==> src/rtl/pwm_duty_meter_if.sv <==
`default_nettype none
// ============================================================================
//  Module      : pwm_duty_meter_if
//  Description : Bus bundle between a PWM source/consumer and pwm_duty_meter.
//                The master side drives the enable and the PWM waveform and
//                observes the measurement results. The slave side is the
//                meter itself.
//  Signals     : en          - measurement enable (master -> slave)
//                pwm_in      - PWM waveform, synchronous to clk
//                high_cnt    - high cycles of the last measured period
//                period_cnt  - cycles of the last measured period
//                duty_pct    - floor(high_cnt*100/period_cnt), 0..100
//                valid       - one-cycle pulse when duty_pct is updated
//                stuck       - last report was a timeout
//                overrun     - sticky, a period was dropped (divider busy)
//  Revision    : 1.0 - initial release
// ============================================================================
interface pwm_duty_meter_if #(
    parameter int CNT_W = 16
);
    logic             en;
    logic             pwm_in;
    logic [CNT_W-1:0] high_cnt;
    logic [CNT_W-1:0] period_cnt;
    logic [6:0]       duty_pct;
    logic             valid;
    logic             stuck;
    logic             overrun;

    modport master (
        output en,
        output pwm_in,
        input  high_cnt,
        input  period_cnt,
        input  duty_pct,
        input  valid,
        input  stuck,
        input  overrun
    );

    modport slave (
        input  en,
        input  pwm_in,
        output high_cnt,
        output period_cnt,
        output duty_pct,
        output valid,
        output stuck,
        output overrun
    );
endinterface
`default_nettype wire

==> src/rtl/pwm_duty_meter.sv <==
`default_nettype none
// ============================================================================
//  Module      : pwm_duty_meter
//  Description : Measures a clk-synchronous PWM waveform. For every complete
//                period it reports the high time, the period and the integer
//                duty cycle in percent, computed by a 7-step restoring
//                divider. A line without rising edges for TIMEOUT cycles is
//                reported once as 0 % or 100 % with the stuck flag set.
//  Ports       : clk  - sole clock, rising edge
//                rst  - synchronous active-high reset
//                bus  - pwm_duty_meter_if.slave (en, pwm_in in; high_cnt,
//                       period_cnt, duty_pct, valid, stuck, overrun out)
//  Parameters  : CNT_W   - width of high/period counters
//                TIMEOUT - cycles without a rising edge before a stuck
//                          report, 16 <= TIMEOUT <= 2^CNT_W-1
//  Revision    : 1.0 - initial release
// ============================================================================
module pwm_duty_meter #(
    parameter int CNT_W   = 16,
    parameter int TIMEOUT = 4096
) (
    input  wire logic       clk,
    input  wire logic       rst,
    pwm_duty_meter_if.slave bus
);

    // Numerator hi*100 needs 7 extra bits since 100 < 128.
    localparam int               c_num_w   = CNT_W + 7;
    localparam logic [CNT_W-1:0] c_timeout = CNT_W'(TIMEOUT);
    localparam logic [c_num_w-1:0] c_hundred = c_num_w'(100);

    typedef enum logic [1:0] {
        ST_IDLE = 2'd0,
        ST_ARM  = 2'd1,
        ST_MEAS = 2'd2
    } state_t;

    state_t             r_state;
    logic               r_s1;
    logic               r_s2;
    logic [CNT_W-1:0]   r_per_ctr;
    logic [CNT_W-1:0]   r_hi_ctr;
    logic [CNT_W-1:0]   r_high_cnt;
    logic [CNT_W-1:0]   r_period_cnt;
    logic [6:0]         r_duty_pct;
    logic               r_valid;
    logic               r_stuck;
    logic               r_overrun;

    logic               r_div_busy;
    logic [2:0]         r_div_cnt;
    logic [6:0]         r_div_quo;
    logic [c_num_w-1:0] r_div_rem;
    logic [c_num_w-1:0] r_div_den;

    logic               w_re;
    logic [CNT_W-1:0]   w_per_inc;
    logic [CNT_W-1:0]   w_hi_inc;
    logic               w_div_ge;
    logic [6:0]         w_to_duty;
    logic [CNT_W-1:0]   w_to_high;

    assign w_re      = r_s1 & ~r_s2;
    assign w_per_inc = r_per_ctr + CNT_W'(1);
    assign w_hi_inc  = r_hi_ctr + CNT_W'(r_s1);
    assign w_div_ge  = (r_div_rem >= r_div_den);
    // A stuck line reports its current level as 0 % or 100 %.
    assign w_to_duty = r_s1 ? 7'd100 : 7'd0;
    assign w_to_high = r_s1 ? c_timeout : '0;

    always_ff @(posedge clk) begin
        if (rst) begin
            r_state      <= ST_IDLE;
            r_s1         <= 1'b0;
            r_s2         <= 1'b0;
            r_per_ctr    <= '0;
            r_hi_ctr     <= '0;
            r_high_cnt   <= '0;
            r_period_cnt <= '0;
            r_duty_pct   <= '0;
            r_valid      <= 1'b0;
            r_stuck      <= 1'b0;
            r_overrun    <= 1'b0;
            r_div_busy   <= 1'b0;
            r_div_cnt    <= '0;
            r_div_quo    <= '0;
            r_div_rem    <= '0;
            r_div_den    <= '0;
        end else begin
            r_s1    <= bus.pwm_in;
            r_s2    <= r_s1;
            r_valid <= 1'b0;

            if (!bus.en) begin
                // Disabled: abandon any division; results keep last values.
                r_state    <= ST_IDLE;
                r_per_ctr  <= '0;
                r_hi_ctr   <= '0;
                r_div_busy <= 1'b0;
                r_div_cnt  <= '0;
                r_stuck    <= 1'b0;
                r_overrun  <= 1'b0;
            end else begin
                // Restoring divider: seven compare/subtract steps, then the
                // quotient is published on the following edge.
                if (r_div_busy) begin
                    if (r_div_cnt == 3'd7) begin
                        r_duty_pct <= r_div_quo;
                        r_valid    <= 1'b1;
                        r_div_busy <= 1'b0;
                    end else begin
                        if (w_div_ge) begin
                            r_div_rem <= r_div_rem - r_div_den;
                        end
                        r_div_quo <= {r_div_quo[5:0], w_div_ge};
                        r_div_den <= r_div_den >> 1;
                        r_div_cnt <= r_div_cnt + 3'd1;
                    end
                end

                case (r_state)
                    ST_IDLE: begin
                        r_state   <= ST_ARM;
                        r_per_ctr <= '0;
                        r_hi_ctr  <= '0;
                    end

                    ST_ARM: begin
                        if (w_re) begin
                            // Start of the first full period; the partial
                            // period before it is discarded.
                            r_per_ctr <= CNT_W'(1);
                            r_hi_ctr  <= CNT_W'(1);
                            r_stuck   <= 1'b0;
                            r_state   <= ST_MEAS;
                        end else if (r_per_ctr != c_timeout) begin
                            // Once saturated, no further reports until re.
                            r_per_ctr <= w_per_inc;
                            if (w_per_inc == c_timeout) begin
                                r_valid      <= 1'b1;
                                r_stuck      <= 1'b1;
                                r_duty_pct   <= w_to_duty;
                                r_period_cnt <= c_timeout;
                                r_high_cnt   <= w_to_high;
                            end
                        end
                    end

                    ST_MEAS: begin
                        if (w_re) begin
                            r_per_ctr <= CNT_W'(1);
                            r_hi_ctr  <= CNT_W'(1);
                            r_stuck   <= 1'b0;
                            if (r_div_busy) begin
                                r_overrun <= 1'b1;
                            end else begin
                                r_period_cnt <= r_per_ctr;
                                r_high_cnt   <= r_hi_ctr;
                                r_div_busy   <= 1'b1;
                                r_div_cnt    <= '0;
                                r_div_quo    <= '0;
                                r_div_rem    <= c_num_w'(r_hi_ctr) * c_hundred;
                                // Quotient < 128, so the first trial
                                // subtrahend is the period scaled by 2^6.
                                r_div_den    <= c_num_w'(r_per_ctr) << 6;
                            end
                        end else begin
                            r_per_ctr <= w_per_inc;
                            r_hi_ctr  <= w_hi_inc;
                            if (w_per_inc == c_timeout) begin
                                r_valid      <= 1'b1;
                                r_stuck      <= 1'b1;
                                r_duty_pct   <= w_to_duty;
                                r_period_cnt <= c_timeout;
                                r_high_cnt   <= w_to_high;
                                r_state      <= ST_ARM;
                            end
                        end
                    end

                    default: begin
                        r_state <= ST_IDLE;
                    end
                endcase
            end
        end
    end

    assign bus.high_cnt   = r_high_cnt;
    assign bus.period_cnt = r_period_cnt;
    assign bus.duty_pct   = r_duty_pct;
    assign bus.valid      = r_valid;
    assign bus.stuck      = r_stuck;
    assign bus.overrun    = r_overrun;

endmodule
`default_nettype wire

==> src/flat_wrapper.sv <==
// flat-port wrapper written by rule: the top's interface ports become plain ports
module pwm_duty_meter_flat 
#(
    parameter int CNT_W   = 16,
    parameter int TIMEOUT = 4096
)
  (clk, rst, bus_en, bus_pwm_in, bus_high_cnt, bus_period_cnt, bus_duty_pct, bus_valid, bus_stuck, bus_overrun);
  pwm_duty_meter_if #(.CNT_W(CNT_W)) bus_i ();
  input  wire logic clk;
  input  wire logic rst;
  input wire logic [$bits(bus_i.en)-1:0] bus_en;
  input wire logic [$bits(bus_i.pwm_in)-1:0] bus_pwm_in;
  output wire logic [$bits(bus_i.high_cnt)-1:0] bus_high_cnt;
  output wire logic [$bits(bus_i.period_cnt)-1:0] bus_period_cnt;
  output wire logic [$bits(bus_i.duty_pct)-1:0] bus_duty_pct;
  output wire logic [$bits(bus_i.valid)-1:0] bus_valid;
  output wire logic [$bits(bus_i.stuck)-1:0] bus_stuck;
  output wire logic [$bits(bus_i.overrun)-1:0] bus_overrun;
  assign bus_i.en = bus_en;
  assign bus_i.pwm_in = bus_pwm_in;
  assign bus_high_cnt = bus_i.high_cnt;
  assign bus_period_cnt = bus_i.period_cnt;
  assign bus_duty_pct = bus_i.duty_pct;
  assign bus_valid = bus_i.valid;
  assign bus_stuck = bus_i.stuck;
  assign bus_overrun = bus_i.overrun;
  pwm_duty_meter #(.CNT_W(CNT_W), .TIMEOUT(TIMEOUT)) u_core (.clk(clk), .rst(rst), .bus(bus_i));
endmodule
==> config.mk <==
export PLATFORM = asap7
export DESIGN_NAME = pwm_duty_meter_flat
export DESIGN_NICKNAME = d
export VERILOG_FILES = /design/src/rtl/pwm_duty_meter_if.sv /design/src/rtl/pwm_duty_meter.sv /design/src/flat_wrapper.sv
export SDC_FILE = /design/constraint.sdc
export NUM_CORES = 1
export LEC_CHECK = 0
export BUFFER_PORTS_ARGS = -buffer_cell BUFx2_ASAP7_75t_R
export CAP_MARGIN = 30
export CORE_MARGIN = 3
export CORE_UTILIZATION = 24
export CORNER = TC
export CTS_BUF_LIST = BUFx16f_ASAP7_75t_R
export CTS_CLUSTER_SIZE = 12
export DETAILED_ROUTE_END_ITERATION = 8
export GPL_ROUTABILITY_DRIVEN = 0
export HOLD_SLACK_MARGIN = 8.0
export PLACE_DENSITY = 0.39
export SKIP_LAST_GASP = 1
export SLEW_MARGIN = 40
export SYNTH_ARGS = -nofsm -noshare
export SYNTH_HDL_FRONTEND = slang
export SYNTH_SLANG_ARGS = --single-unit
==> constraint.sdc <==
# times in ps, capacitances in fF
create_clock -name clk -period 600 [get_ports clk]
set_input_delay 90 -clock clk [delete_from_list [all_inputs] [get_ports clk]]
set_output_delay 90 -clock clk [all_outputs]
set_load 2 [all_outputs]
## Word level (Yosys, flattened, before mapping)

Cells that the tools add are included.

- Flip-flop bits (word level): 135
- Word-level logic and storage cells: 117
- Input port bits: 4
- Output and inout port bits: 42

- Bitwise gates (word level): 3
- Multipliers: 1
- Order comparisons: 1
- Equality and inequality tests: 12
- Reduce and logical (&&, ||, !) cells: 10
- Multiplexer cells: 70
- $add $sub $neg: 4

Operators with widths:

| operator | count |
|---|---|
| 23-bit 2-to-1 mux | 11 |
| 16-bit 2-to-1 mux | 15 |
| 16-bit case mux with 3 select lines | 2 |
| 7-bit 2-to-1 mux | 12 |
| 16-bit case mux with 2 select lines | 2 |
| 23-bit greater-or-equal comparator | 1 |
| 23-bit subtractor | 1 |
| 16-bit by 5-bit multiplier with 21-bit output (second input constant) | 1 |
| 16-bit by 1-bit adder with 16-bit output | 1 |
| 16-bit by 1-bit adder with 16-bit output (second input constant) | 1 |
| 16-bit by 13-bit equality test with 1-bit output (second input constant) | 1 |
| 16-bit by 13-bit != test with 1-bit output (second input constant) | 1 |
| 1-bit 2-to-1 mux | 15 |
| 3-bit 2-to-1 mux | 5 |
| 7-bit case mux with 2 select lines | 1 |
| 13-bit 2-to-1 mux | 1 |
| 2-bit 2-to-1 mux | 3 |
| 2-bit by 1-bit != test with 1-bit output (second input constant) | 3 |
| 2-bit case mux with 3 select lines | 1 |
| 2-bit AND reduction | 3 |
| 3-bit AND reduction | 2 |
| 5-bit AND reduction | 1 |
| 2-bit != test (second input constant) | 2 |
| 1-bit case mux with 2 select lines | 2 |
| 12 further kinds | 13 |

## Depth between registers and ports, before layout

Gate-level depths: netlist of run 1.

- Word-level depth: 7
- Gate-level depth with buffers: 15

## Worst setup path before layout of run 1

Ideal clock, no wire load.

- Path type: flip-flop to flip-flop
- From: reg u_core.r_hi_ctr[4]
- To: reg u_core.r_div_rem[18]
- Data arrival time: 481.1 ps
- Setup slack: 98.8 ps
- Stages on the path, launching flop included: 14
- Required time: 579.9 ps
- Period minus slack after synthesis: 501.2 ps
- Buffers on the path: 1
- Cell sequence: DFFHQNx1 > BUFx2 > XOR2x2 > OR3x1 > FAx1 > OA31x2 > OR3x1 > AO221x1 > AO32x1 > OR4x1 > AO21x2 > XOR2x2 > AO221x1 > OA211x2

- Longest elaborated chain between the ends: 4

Ends and longest elaborated chain:

| what | RTL line | RTL |
|---|---|---|
| from (decl) | pwm_duty_meter.sv:42 | `logic [CNT_W-1:0] r_hi_ctr;` |
| from (signal assigned) | pwm_duty_meter.sv:169 | `r_hi_ctr <= w_hi_inc;` |
| 16-bit by 5-bit multiplier with 21-bit output | pwm_duty_meter.sv:162 | `r_div_rem <= c_num_w'(r_hi_ctr) * c_hundred;` |
| 23-bit 2-to-1 mux | pwm_duty_meter.sv:154 | `if (r_div_busy) begin` |
| 23-bit 2-to-1 mux | pwm_duty_meter.sv:150 | `if (w_re) begin` |
| 23-bit 2-to-1 mux | pwm_duty_meter.sv:121 | `case (r_state)` |
| to (signal assigned) | pwm_duty_meter.sv:113 | `r_div_rem <= r_div_rem - r_div_den;` |
| to (signal assigned) | pwm_duty_meter.sv:162 |  |
| to (decl) | pwm_duty_meter.sv:53 | `logic [c_num_w-1:0] r_div_rem;` |

No other way between the ends.
A chain may end at the register's enable or synchronous reset.

## Worst setup path in the final report of run 1

Ends and elaborated chain as after synthesis.

==> out/metrics.csv, run 1 <==
metric,value,unit
cts_tree,done,
clock_skew,6.98,ps
period_minus_slack,516,ps
final_nets,1149,
ys_warn_count,1,
crit_fanout,10,
hold_class,in2reg,
drc,0,
arrival,564,ps
use_m3,10.1,%
grt.total_usage,4.98,%
ys_seq_elements,135,
layout-drive-gt1-share,38.8,%
fin_util,27.0,%
use_m4,1.43,%
worst_pin_slew,172,ps
powerDensity,4660,nW/um2
overflow,0,
whs_path_depth,2,
clock_sinks,135,
required,648,ps
wl,3.74,mm
holdBufCountCts,0,
period_share,85.9,%
final-max-slew-violation-count,0,
die_h,30.0,um
syn_inst,1124,
hp-start,bus_pwm_in,
grt_max_degree,54,
synth_flop_cell,DFFHQNx1,
cts_resized,0,
cts.path.max_buffers,2,
dr.pass1.iters,3,
clkTransAtPathRegs,12,ps
setup_violations,0,
syn-cell-area,138,um2
rr_startpoint,u_core.r_hi_ctr[4]$_SDFFE_PP0P_,
viasPerCell,7.65,
rr_worst_depth,12,
async_flop_share,0,%
rrSetupSlack,84,ps
start_kind,flip-flop,
syn-num-nets,1130,
r2r_end,u_core.r_div_rem[18]$_SDFFE_PP0P_,
hold_viol,0,
slew_headroom,46.3,%
clockRootBuffer,BUFx16f,
vias,10181,
grt_pass1_vias,9175,
drv_cap,0,
crit_path_end_kind,flip-flop,
cts_max_level,4,
final_common_cell,DFFHQNx1,
fmax,1940,MHz
yosysSeqAreaShare,28.5,%
clock_latency,64,ps
rows,87,
syn_area_per_cell,0.123,um2
ios,46,
numCtsBuffers,17,
top_usage_layer,M2,
grt_pass1_wl,5.50,mm
hold_end,u_core.r_s1$_SDFF_PP0_,
p_leak,165,nW
area_growth,9.91,%
final.setup.tns,0,ps
mostFrequentLayoutCells,"135 x DFFHQNx1, 118 x INVx1, 78 x AND2x2",
drt_iter0_drc,220,
peakVddDrop,2.08,mV
io_buffer_count,45,
start_util,24.6,%
diodes,0,
die_area,899,um2
die_w,30.0,um
status,"complete, no violations",
postCtsSetupRepairBufs,0,
ant_nets,0,
coreArea,562,um2
grtUsagem2,11.4,%
placed_cells,1298,
grt_setup_unrepaired,false,
dpl.hpwl,2.75,mm
ys_types,43,
crit_type,reg2reg,
wl_per_cell,2.81,um
final_cells,1330,
## kinds of logic (layout without fill, tap and decap cells)
logic type	Yosys count	after routing	share of synthesized area, %
AOI/OAI and AO/OA	346	346	29.2
and+or+nand+nor	332	332	21.4
buffers and inverters	196	228	7.95
DFF	135	135	28.5
xor gates and xnor gates	88	88	10.2
adders and majority gates	27	27	2.67
## metrics by stage
stage / setup WS (ps) / hold slack, ps / power (mW) / area, um2
4_1_cts: 83.7 / 38.2 / 0.716 / 152
3_5_place_dp: 83.2 / 53.4 / 0.307 / 143
3_3_place_gp: 86.0 / 53.1 / 0.307 / 143
5_1_grt: 71.1 / 40.2 / 0.726 / 152
6_report: 84.3 / 45.6 / 0.707 / 152
2_1_floorplan: 98.8 / 51.2 / 0.302 / 138
## power breakdown
| group | total, mW | internal (mW) | switching, mW |
|---|---|---|---|
| logic | 0.0291 | 0.0112 | 0.0178 |
| clock network | 0.408 | 0.268 | 0.140 |
| registers | 0.271 | 0.270 | 0.000976 |
| total | 0.707 | 0.549 | 0.159 |
## flip-flops by register name, indices dropped and copies added (netlist names)
name and flops:
u_core.r_div_den 23, u_core.r_div_rem 23, u_core.bus.high_cnt 16, u_core.bus.period_cnt 16
u_core.r_hi_ctr 16, u_core.r_per_ctr 16, u_core.bus.duty_pct 7, u_core.r_div_quo 7
u_core.r_div_cnt 3, u_core.r_state 2, u_core.bus.overrun 1, u_core.bus.stuck 1
u_core.bus.valid 1, u_core.r_div_busy 1, u_core.r_s1 1, u_core.r_s2 1
## cells in the mapped netlist (4+ instances only)
cell type	n	share of area, %
OR4x1	7	0.52
OAI22x1	45	4.8
BUFx3	5	0.32
OA21x2	70	5.2
INVx1	119	3.8
OR3x1	46	2.9
AND2x2	78	4.9
AND3x1	54	3.4
AO22x1	13	1.2
BUFx2	66	3.5
DFFHQNx1	135	29
NAND2x1	66	4.2
OA211x2	43	3.6
AND4x1	9	0.67
XOR2x2	31	3.6
INVx2	4	0.17
XNOR2x2	55	6.4
AO221x1	17	1.8
OAI21x1	19	1.6
NOR2x1	41	2.6
AOI21x1	13	1.1
AND5x1	4	0.34
AO32x1	36	3.0
AO21x1	73	4.6
MAJx2	25	2.4
OR2x2	23	1.5
## worst max path at each step
stage,from,to,slack [ps],depth (start not counted)
after global placement,u_core.r_hi_ctr[4]$_SDFFE_PP0P_,u_core.r_div_rem[18]$_SDFFE_PP0P_,86,12
after CTS,u_core.r_hi_ctr[4]$_SDFFE_PP0P_,u_core.r_div_rem[18]$_SDFFE_PP0P_,84,12
after detailed placement,u_core.r_hi_ctr[4]$_SDFFE_PP0P_,u_core.r_div_rem[18]$_SDFFE_PP0P_,83,12
after floorplan,u_core.r_hi_ctr[4]$_SDFFE_PP0P_,u_core.r_div_rem[18]$_SDFFE_PP0P_,99,13
final,u_core.r_hi_ctr[4]$_SDFFE_PP0P_,u_core.r_div_rem[18]$_SDFFE_PP0P_,84,12
after global routing,u_core.r_hi_ctr[4]$_SDFFE_PP0P_,u_core.r_div_rem[18]$_SDFFE_PP0P_,71,12
## critical path, stage by stage, from the launching register on
cell      delay, ps
DFFHQNx1         87
BUFx3            39
XNOR2x2          40
AO21x1           28
OA211x2          40
OA31x2           27
AO221x1          39
AO32x1           37
OR4x1            42
AO21x2           32
XOR2x2           34
AO221x1          26
OA211x2          26
## cell type report
class	instances	area, um2
clock buffers	23	7.38
fillers	2586	410
multi-input cells	793	87.7
clock inverters	9	0.977
well taps	174	5.07
inverters	123	5.45
flip-flops and latches	135	39.4
repair buffers	73	5.79
## metal layers
| metal | part of all wire [%] | routed length (um) |
|---|---|---|
| M7 | 0 | 0 |
| M6 | 0 | 0 |
| M5 | 1.7 | 63 |
| M4 | 4.6 | 172 |
| M3 | 49 | 1840 |
| M2 | 44 | 1660 |
Power figures use the tool's default switching activity.
==> run 2: changes to the inputs <==
Settings changed: ABC_AREA set to 1, HOLD_SLACK_MARGIN 8.0 to 15.0.
==> run 2 against run 1 <==
Combinational power rose by 51%. Synthesized cell count rose by 20%. Critical path depth rose by 3. Setup slack improved by 35 ps. Synthesized area rose by 14%. Global-route usage barely moved. Cell count rose by 21%. Sequential power rose by 3%. Fmax rose by 7.4%.
==> out/metrics.csv, run 2 <==
metric,value,unit,change
status,"complete, no violations",,
drt_iter0_drc,127,,-42%
final_nets,1368,,+19%
final.setup.worst_slack,120,ps,+35.5 ps
arrival,523,ps,-41 ps
ys_seq_elements,135,,unchanged
pwr-share-seq,41.6,%,+3.3 points
m2_length,1.89,mm,+14%
grt_pass1_wl,6.20,mm,+13%
yosysSeqAreaShare,25.1,%,-3.4 points
multi_input_area,102,um2,+17%
cts_tree,done,,
clock_sinks,135,,unchanged
synthTopCellsByArea,"DFFHQNx1 25%, OA21x2 6.3%, NOR2x1 6.3%",,
p_leak,174,nW,+5.5%
worst_pin_slew,199,ps,+27.3 ps
hold_end,u_core.r_s1$_SDFF_PP0_,,
die_h,31.6,um,+5.3%
intPower,0.497,mW,-9.4%
mostFrequentLayoutCells,"178 x INVx1, 135 x DFFHQNx1, 113 x NOR2x1",,
yosysTopAreaCellShare,25.1,%,-3.4 points
period_minus_slack,480,ps,-35.5 ps
crit_buf_inv,1,,unchanged
total_power,0.669,mW,-5.4%
fill_cells,3010,,+16%
overflow,0,,unchanged
ant_nets,0,,unchanged
numCtsBuffers,17,,unchanged
clock_latency,67,ps,+3 ps
synth_top_area_cell,DFFHQNx1,,
syn-num-nets,1355,,+20%
rr_worst_depth,15,,+3
cp_slowest_stage_delay,73,ps,-15 ps
crit_slowest_cell,DFFHQNx1,,
io_buffer_count,45,,unchanged
hold_class,in2reg,,
drc,0,,unchanged
grt.total_usage,4.95,%,-0.023 points
rrSetupSlack,120,ps,+35 ps
p_clk_share,51.9,%,-5.7 points
grt_max_degree,49,,-9.3%
crit_top_cell,NAND2x1,,
async_flop_share,0,%,unchanged
clkTransAtPathRegs,13,ps,about the same
hp-start,bus_pwm_in,,
fin_util,26.4,%,-0.59 points
crit_path_end_kind,flip-flop,,
yosysMostFrequentCell,INVx1,,
layout-drive-gt1-share,28.1,%,-11 points
rr_startpoint,u_core.r_per_ctr[0]$_SDFFE_PP0P_,,
vias,11327,,+11%
final.setup.tns,0,ps,unchanged
cts.path.max_buffers,2,,unchanged
reg_top3,"u_core.r_div_den: 23 flops, u_core.r_div_rem: 23 flops",,
diodes,0,,unchanged
dr_wl_m3,2.03,mm,+10%
m4WireLength,177,um,+2.9%
start_util,24.5,%,-0.10 points
ys_warn_count,1,,unchanged
die_w,31.6,um,+5.3%
period_share,80.0,%,-5.9 points
netSwitchingPower,0.172,mW,+8.2%
synth_flop_cell,DFFHQNx1,,
r2r_end,u_core.bus.high_cnt[12]$_SDFFE_PP0P_,,
ff_latch_area,39.4,um2,unchanged
syn_inst,1349,,+20%
pre_cts_slack,127,ps,+44.0 ps
viasPerCell,7.05,,-7.9%
die_area,997,um2,+11%
drv_cap,0,,unchanged
required,643,ps,-6 ps
hold_viol,0,,unchanged
whs_path_depth,2,,unchanged
ys_types,44,,+2.3%
crit_cells,15,,+3
cts_max_level,4,,unchanged
crit_type,reg2reg,,
setup_violations,0,,unchanged
dpl.hpwl,3.22,mm,+17%
dr.pass1.iters,4,,+1
area_growth,7.96,%,
holdBufCountCts,0,,unchanged
path_cells,NOR2x2 -> NAND2x2 -> NOR2x1 -> NAND2x1 -> NOR2x1 -> NAND2x1 -> NOR2x1 -> NAND2x1 -> OR4x1 -> NOR2x2 -> BUFx3 -> AND2x2 -> OAI21x1 -> NAND2x1 -> AOI21x1,,
ys_top_cells_by_count,"177 x INVx1, 135 x DFFHQNx1, 113 x NOR2x1, 111 x AO21x1, 97 x OA21x2",,
rows,93,,+6.9%
ios,46,,unchanged
final_common_cell,INVx1,,
cts_resized,0,,unchanged
setup.worst_path.start,u_core.r_per_ctr[0]$_SDFFE_PP0P_,,
wl_per_cell,2.57,um,-8.4%
syn-cell-area,157,um2,+14%
holdWs,46.2,ps,+0.663 ps
grt_pass1_vias,10512,,+15%
crit_family,simple AND/OR/NAND/NOR gates,,
coreArea,641,um2,+14%
syn_area_per_cell,0.116,um2,-5.3%
switching_share,25.7,%,+3.2 points
powerDensity,3950,nW/um2,-15%
start_kind,flip-flop,,
clock_skew,11.5,ps,+4.54 ps
fmax,2080,MHz,+7.4%
final-max-slew-violation-count,0,,unchanged
crit_fanout,19,,+9
clockRootBuffer,BUFx16f,,
grt_setup_unrepaired,false,,
postCtsSetupRepairBufs,0,,unchanged
p_comb_share,6.6,%,+2.5 points
wl,4.14,mm,+11%
peakVddDrop,2.53,mV,+22%
slew_headroom,37.8,%,-8.5 points
==> run 2: cell count changes after synthesis, sizes merged, moves of 27 or more <==
cell / before / now
AOI221: 2 / 31
OA21: 70 / 97
OAI21: 19 / 72
AO21: 74 / 111
INV: 123 / 199
OA211: 43 / 12
OAI22: 45 / 4
XNOR2: 57 / 24
NAND2: 66 / 99
NOR2: 41 / 128
AOI21: 13 / 82
==> run 2: metal layers <==
| metal | vias up | part of all wire [%] | GRT usage, % |
|---|---|---|---|
| M6 | 0 | 0 | 0 |
| M4 | 50 | 4.3 | 1.33 |
| M1 | 4574 | - | - |
| M3 | 298 | 49 | 10.1 |
| M2 | 6405 | 46 | 11.8 |
| M7 | - | 0 | 0 |
| M5 | 0 | 0.94 | 0.621 |
==> run 2: layout make-up <==
| type | instances | share of cell area, % |
|---|---|---|
| clock buffer | 17 | 3.22 |
| clock inverter | 14 | 0.981 |
| inverter | 199 | 5.39 |
| multi-input combinational | 950 | 60.5 |
| sequential | 135 | 23.2 |
| tap | 233 | 4.01 |
| timing repair buffer | 59 | 2.69 |
==> run 2: worst max-delay path by stage <==
stage                                                       to
after CTS                 u_core.bus.high_cnt[12]$_SDFFE_PP0P_
final                     u_core.bus.high_cnt[12]$_SDFFE_PP0P_
after global placement       u_core.r_div_rem[19]$_SDFFE_PP0P_
after floorplan            u_core.bus.duty_pct[5]$_SDFFE_PP0P_
after global routing         u_core.r_div_rem[21]$_SDFFE_PP0P_
after detailed placement     u_core.r_div_rem[21]$_SDFFE_PP0P_
==> run 2: worst reg2reg max path, delay by kind of cell (launching register included) <==
kind                   cells  stage delay (ps)
and+or+nand+nor           12              309
DFF                        1               73
buffers and inverters      1               51
AOI/OAI and AO/OA          2               26
==> run 2: stage by stage <==
step / area, um2 / std cells
CTS: 169 / 1607
finish: 169 / 1607
detailed placement: 162 / 1576
global route: 169 / 1607
floorplan: 157 / 1349
global placement: 162 / 1576
==> run 2: cells by family (layout without fill, tap and decap cells) <==
kind of cell	after synthesis	after routing	share of synthesized area, %
XOR/XNOR	60	60	6.16
buffers and inverters	264	289	9.62
flip-flops	135	135	25.1
AND/OR/NAND/NOR	429	429	25.6
adder cells (fa/ha/maj)	2	2	0.260
AO/OA/AOI/OAI	459	459	33.3
==> run 2: power by group through the flow <==
stage | logic [mW] | registers (mW) | clock network (mW)
2_1_floorplan | 0.0355 | 0.285 | 0
4_1_cts | 0.0448 | 0.278 | 0.352
3_5_place_dp | 0.0446 | 0.285 | 0
6_report | 0.0440 | 0.278 | 0.347
3_3_place_gp | 0.0449 | 0.285 | 0
5_1_grt | 0.0466 | 0.278 | 0.363
==> run 3: changes to the inputs <==
Clock period 600 ps to 492 ps, I/O delays scaled along.
==> run 3 against run 2 <==
Global-route usage increased by 0.067 points. Via count rose by 2.1%. Non-clock buffer count increased by 26. Setup slack got worse by 79 ps. Cell count rose by 1.7%. Core utilization is 0.31 points higher. Clock-buffer cell count rose by 1. Sequential share of layout area is 0.27 points lower. Register-to-register slack worse by 79 ps.
==> out/metrics.csv, run 3 (synthesized netlist as in run 2, its figures left out) <==
metric,value,unit,change
status,"complete, no violations",,
m4WireLength,162,um,-8.5%
holdBufCountCts,0,,unchanged
hold_viol,0,,unchanged
cts_tree,done,,
cts_resized,0,,unchanged
coreArea,641,um2,unchanged
io_buffer_count,45,,unchanged
die_h,31.6,um,unchanged
grt_pass1_wl,6.28,mm,+1.4%
drv_cap,0,,unchanged
p_leak,179,nW,+3.0%
fill_cells,3010,,unchanged
grt_max_degree,49,,unchanged
final_cell_area,171,um2,+1.2%
final-max-slew-violation-count,0,,unchanged
grt_setup_unrepaired,false,,
rows,93,,unchanged
die_w,31.6,um,unchanged
die_area,997,um2,unchanged
clock_skew,7.99,ps,-3.53 ps
wl,4.16,mm,+0.58%
period_share,91.7,%,+12 points
grt.total_usage,5.02,%,+0.067 points
postCtsSetupRepairBufs,0,,unchanged
clockRootBuffer,BUFx16f,,
m2_length,1.88,mm,-0.58%
grt_pass1_vias,10850,,+3.2%
grtUsagem2,11.8,%,+0.015 points
numCtsBuffers,17,,unchanged
reg_top3,"u_core.r_div_den: 23 flops, u_core.r_div_rem: 23 flops",,
overflow,0,,unchanged
final.setup.tns,0,ps,unchanged
dr.pass1.iters,4,,unchanged
ant_nets,0,,unchanged
start_util,24.5,%,unchanged
hold_class,in2reg,,
final_common_cell,INVx1,,
dr_wl_m3,2.08,mm,+2.4%
top_usage_layer,M2,,
peakVddDrop,3.48,mV,+38%
fmax,2220,MHz,+6.4%
wl_per_cell,2.55,um,-1.1%
cts.path.max_buffers,2,,unchanged
area_growth,9.22,%,
drc,0,,unchanged
crit_path_end_kind,flip-flop,,
slew_headroom,44.1,%,+6.3 points
powerDensity,4780,nW/um2,+21%
final_nets,1394,,+1.9%
layout-drive-gt1-share,29.6,%,+1.5 points
use_m4,1.27,%,-0.061 points
rrSetupSlack,41,ps,-79 ps
mostFrequentLayoutCells,"177 x INVx1, 135 x DFFHQNx1, 113 x NOR2x1",,
required,546,ps,-97 ps
period_minus_slack,451,ps,-28.9 ps
arrival,506,ps,-17 ps
placed_area,165,um2,+1.4%
cts_max_level,4,,unchanged
worst_pin_slew,179,ps,-20.2 ps
dpl.hpwl,3.26,mm,+1.2%
vias,11563,,+2.1%
clkTransAtPathRegs,12,ps,about the same
crit_type,reg2reg,,
clock_sinks,135,,unchanged
use_m3,10.3,%,+0.26 points
setup_violations,0,,unchanged
clock_latency,65,ps,-3 ps
crit_fanout,8,,-11
drt_iter0_drc,166,,+31%
ios,46,,unchanged
diodes,0,,unchanged
viasPerCell,7.08,,+0.40%
start_kind,flip-flop,,
run 3: per-stage QoR:
step	std cells	worst slack (ps)	hold WS, ps	power [mW]	utilization [%]
finish	1634	40.7	32.4	0.820	26.7
global route	1634	23.1	29.4	0.841	26.7
CTS	1634	38.5	25.4	0.827	26.7
detailed placement	1602	43.4	58.5	0.403	25.7
global placement	1602	49.7	59.1	0.403	25.7
floorplan	1349	102	54.6	0.390	-
run 3: layout make-up:
class	instances	area (um2)	area share, %
sequential	135	39.4	23.0
inverter	199	9.14	5.33
tap	233	6.79	3.96
clock inverter	14	1.04	0.604
timing repair buffer	85	6.84	3.99
multi-input combinational	950	102	59.8
clock buffer	18	5.77	3.37
run 3: power breakdown:
part	total (mW)	internal [mW]	leakage, nW	switching, mW
Sequential	0.339	0.335	29.6	0.00460
Combinational	0.0549	0.0228	139	0.0319
Clock	0.426	0.260	10.3	0.166
run 3: final timing paths:
path	from	end	cells past startpoint
setup / recovery	u_core.r_hi_ctr[2]$_SDFFE_PP0P_	u_core.r_div_rem[10]$_SDFFE_PP0P_	13
hold / removal	bus_pwm_in	u_core.r_s1$_SDFF_PP0_	2
setup reg to reg	u_core.r_hi_ctr[2]$_SDFFE_PP0P_	u_core.r_div_rem[10]$_SDFFE_PP0P_	13
hold reg to reg	u_core.bus.duty_pct[2]$_SDFFE_PP0P_	u_core.bus.duty_pct[2]$_SDFFE_PP0P_	1
run 3: critical path, cell delays in order (launching register included):
cell and delay [ps]:
DFFHQNx1 91, XOR2x1 47, OAI21x1 21, XOR2x2 39
INVx1 12, FAx1 59, INVx1 24, AOI21x1 23
AOI21x1 18, NAND2x1 14, AND3x1 32, NOR2x1 14
OA21x2 21, OA21x2 23
run 3: per-layer routing:
metal  part of all wire, %  vias to the layer above
M7                       0                        -
M6                       0                        0
M5                    0.96                        0
M4                     3.9                       56
M3                      50                      289
M2                      45                     6592
M1                       -                     4626
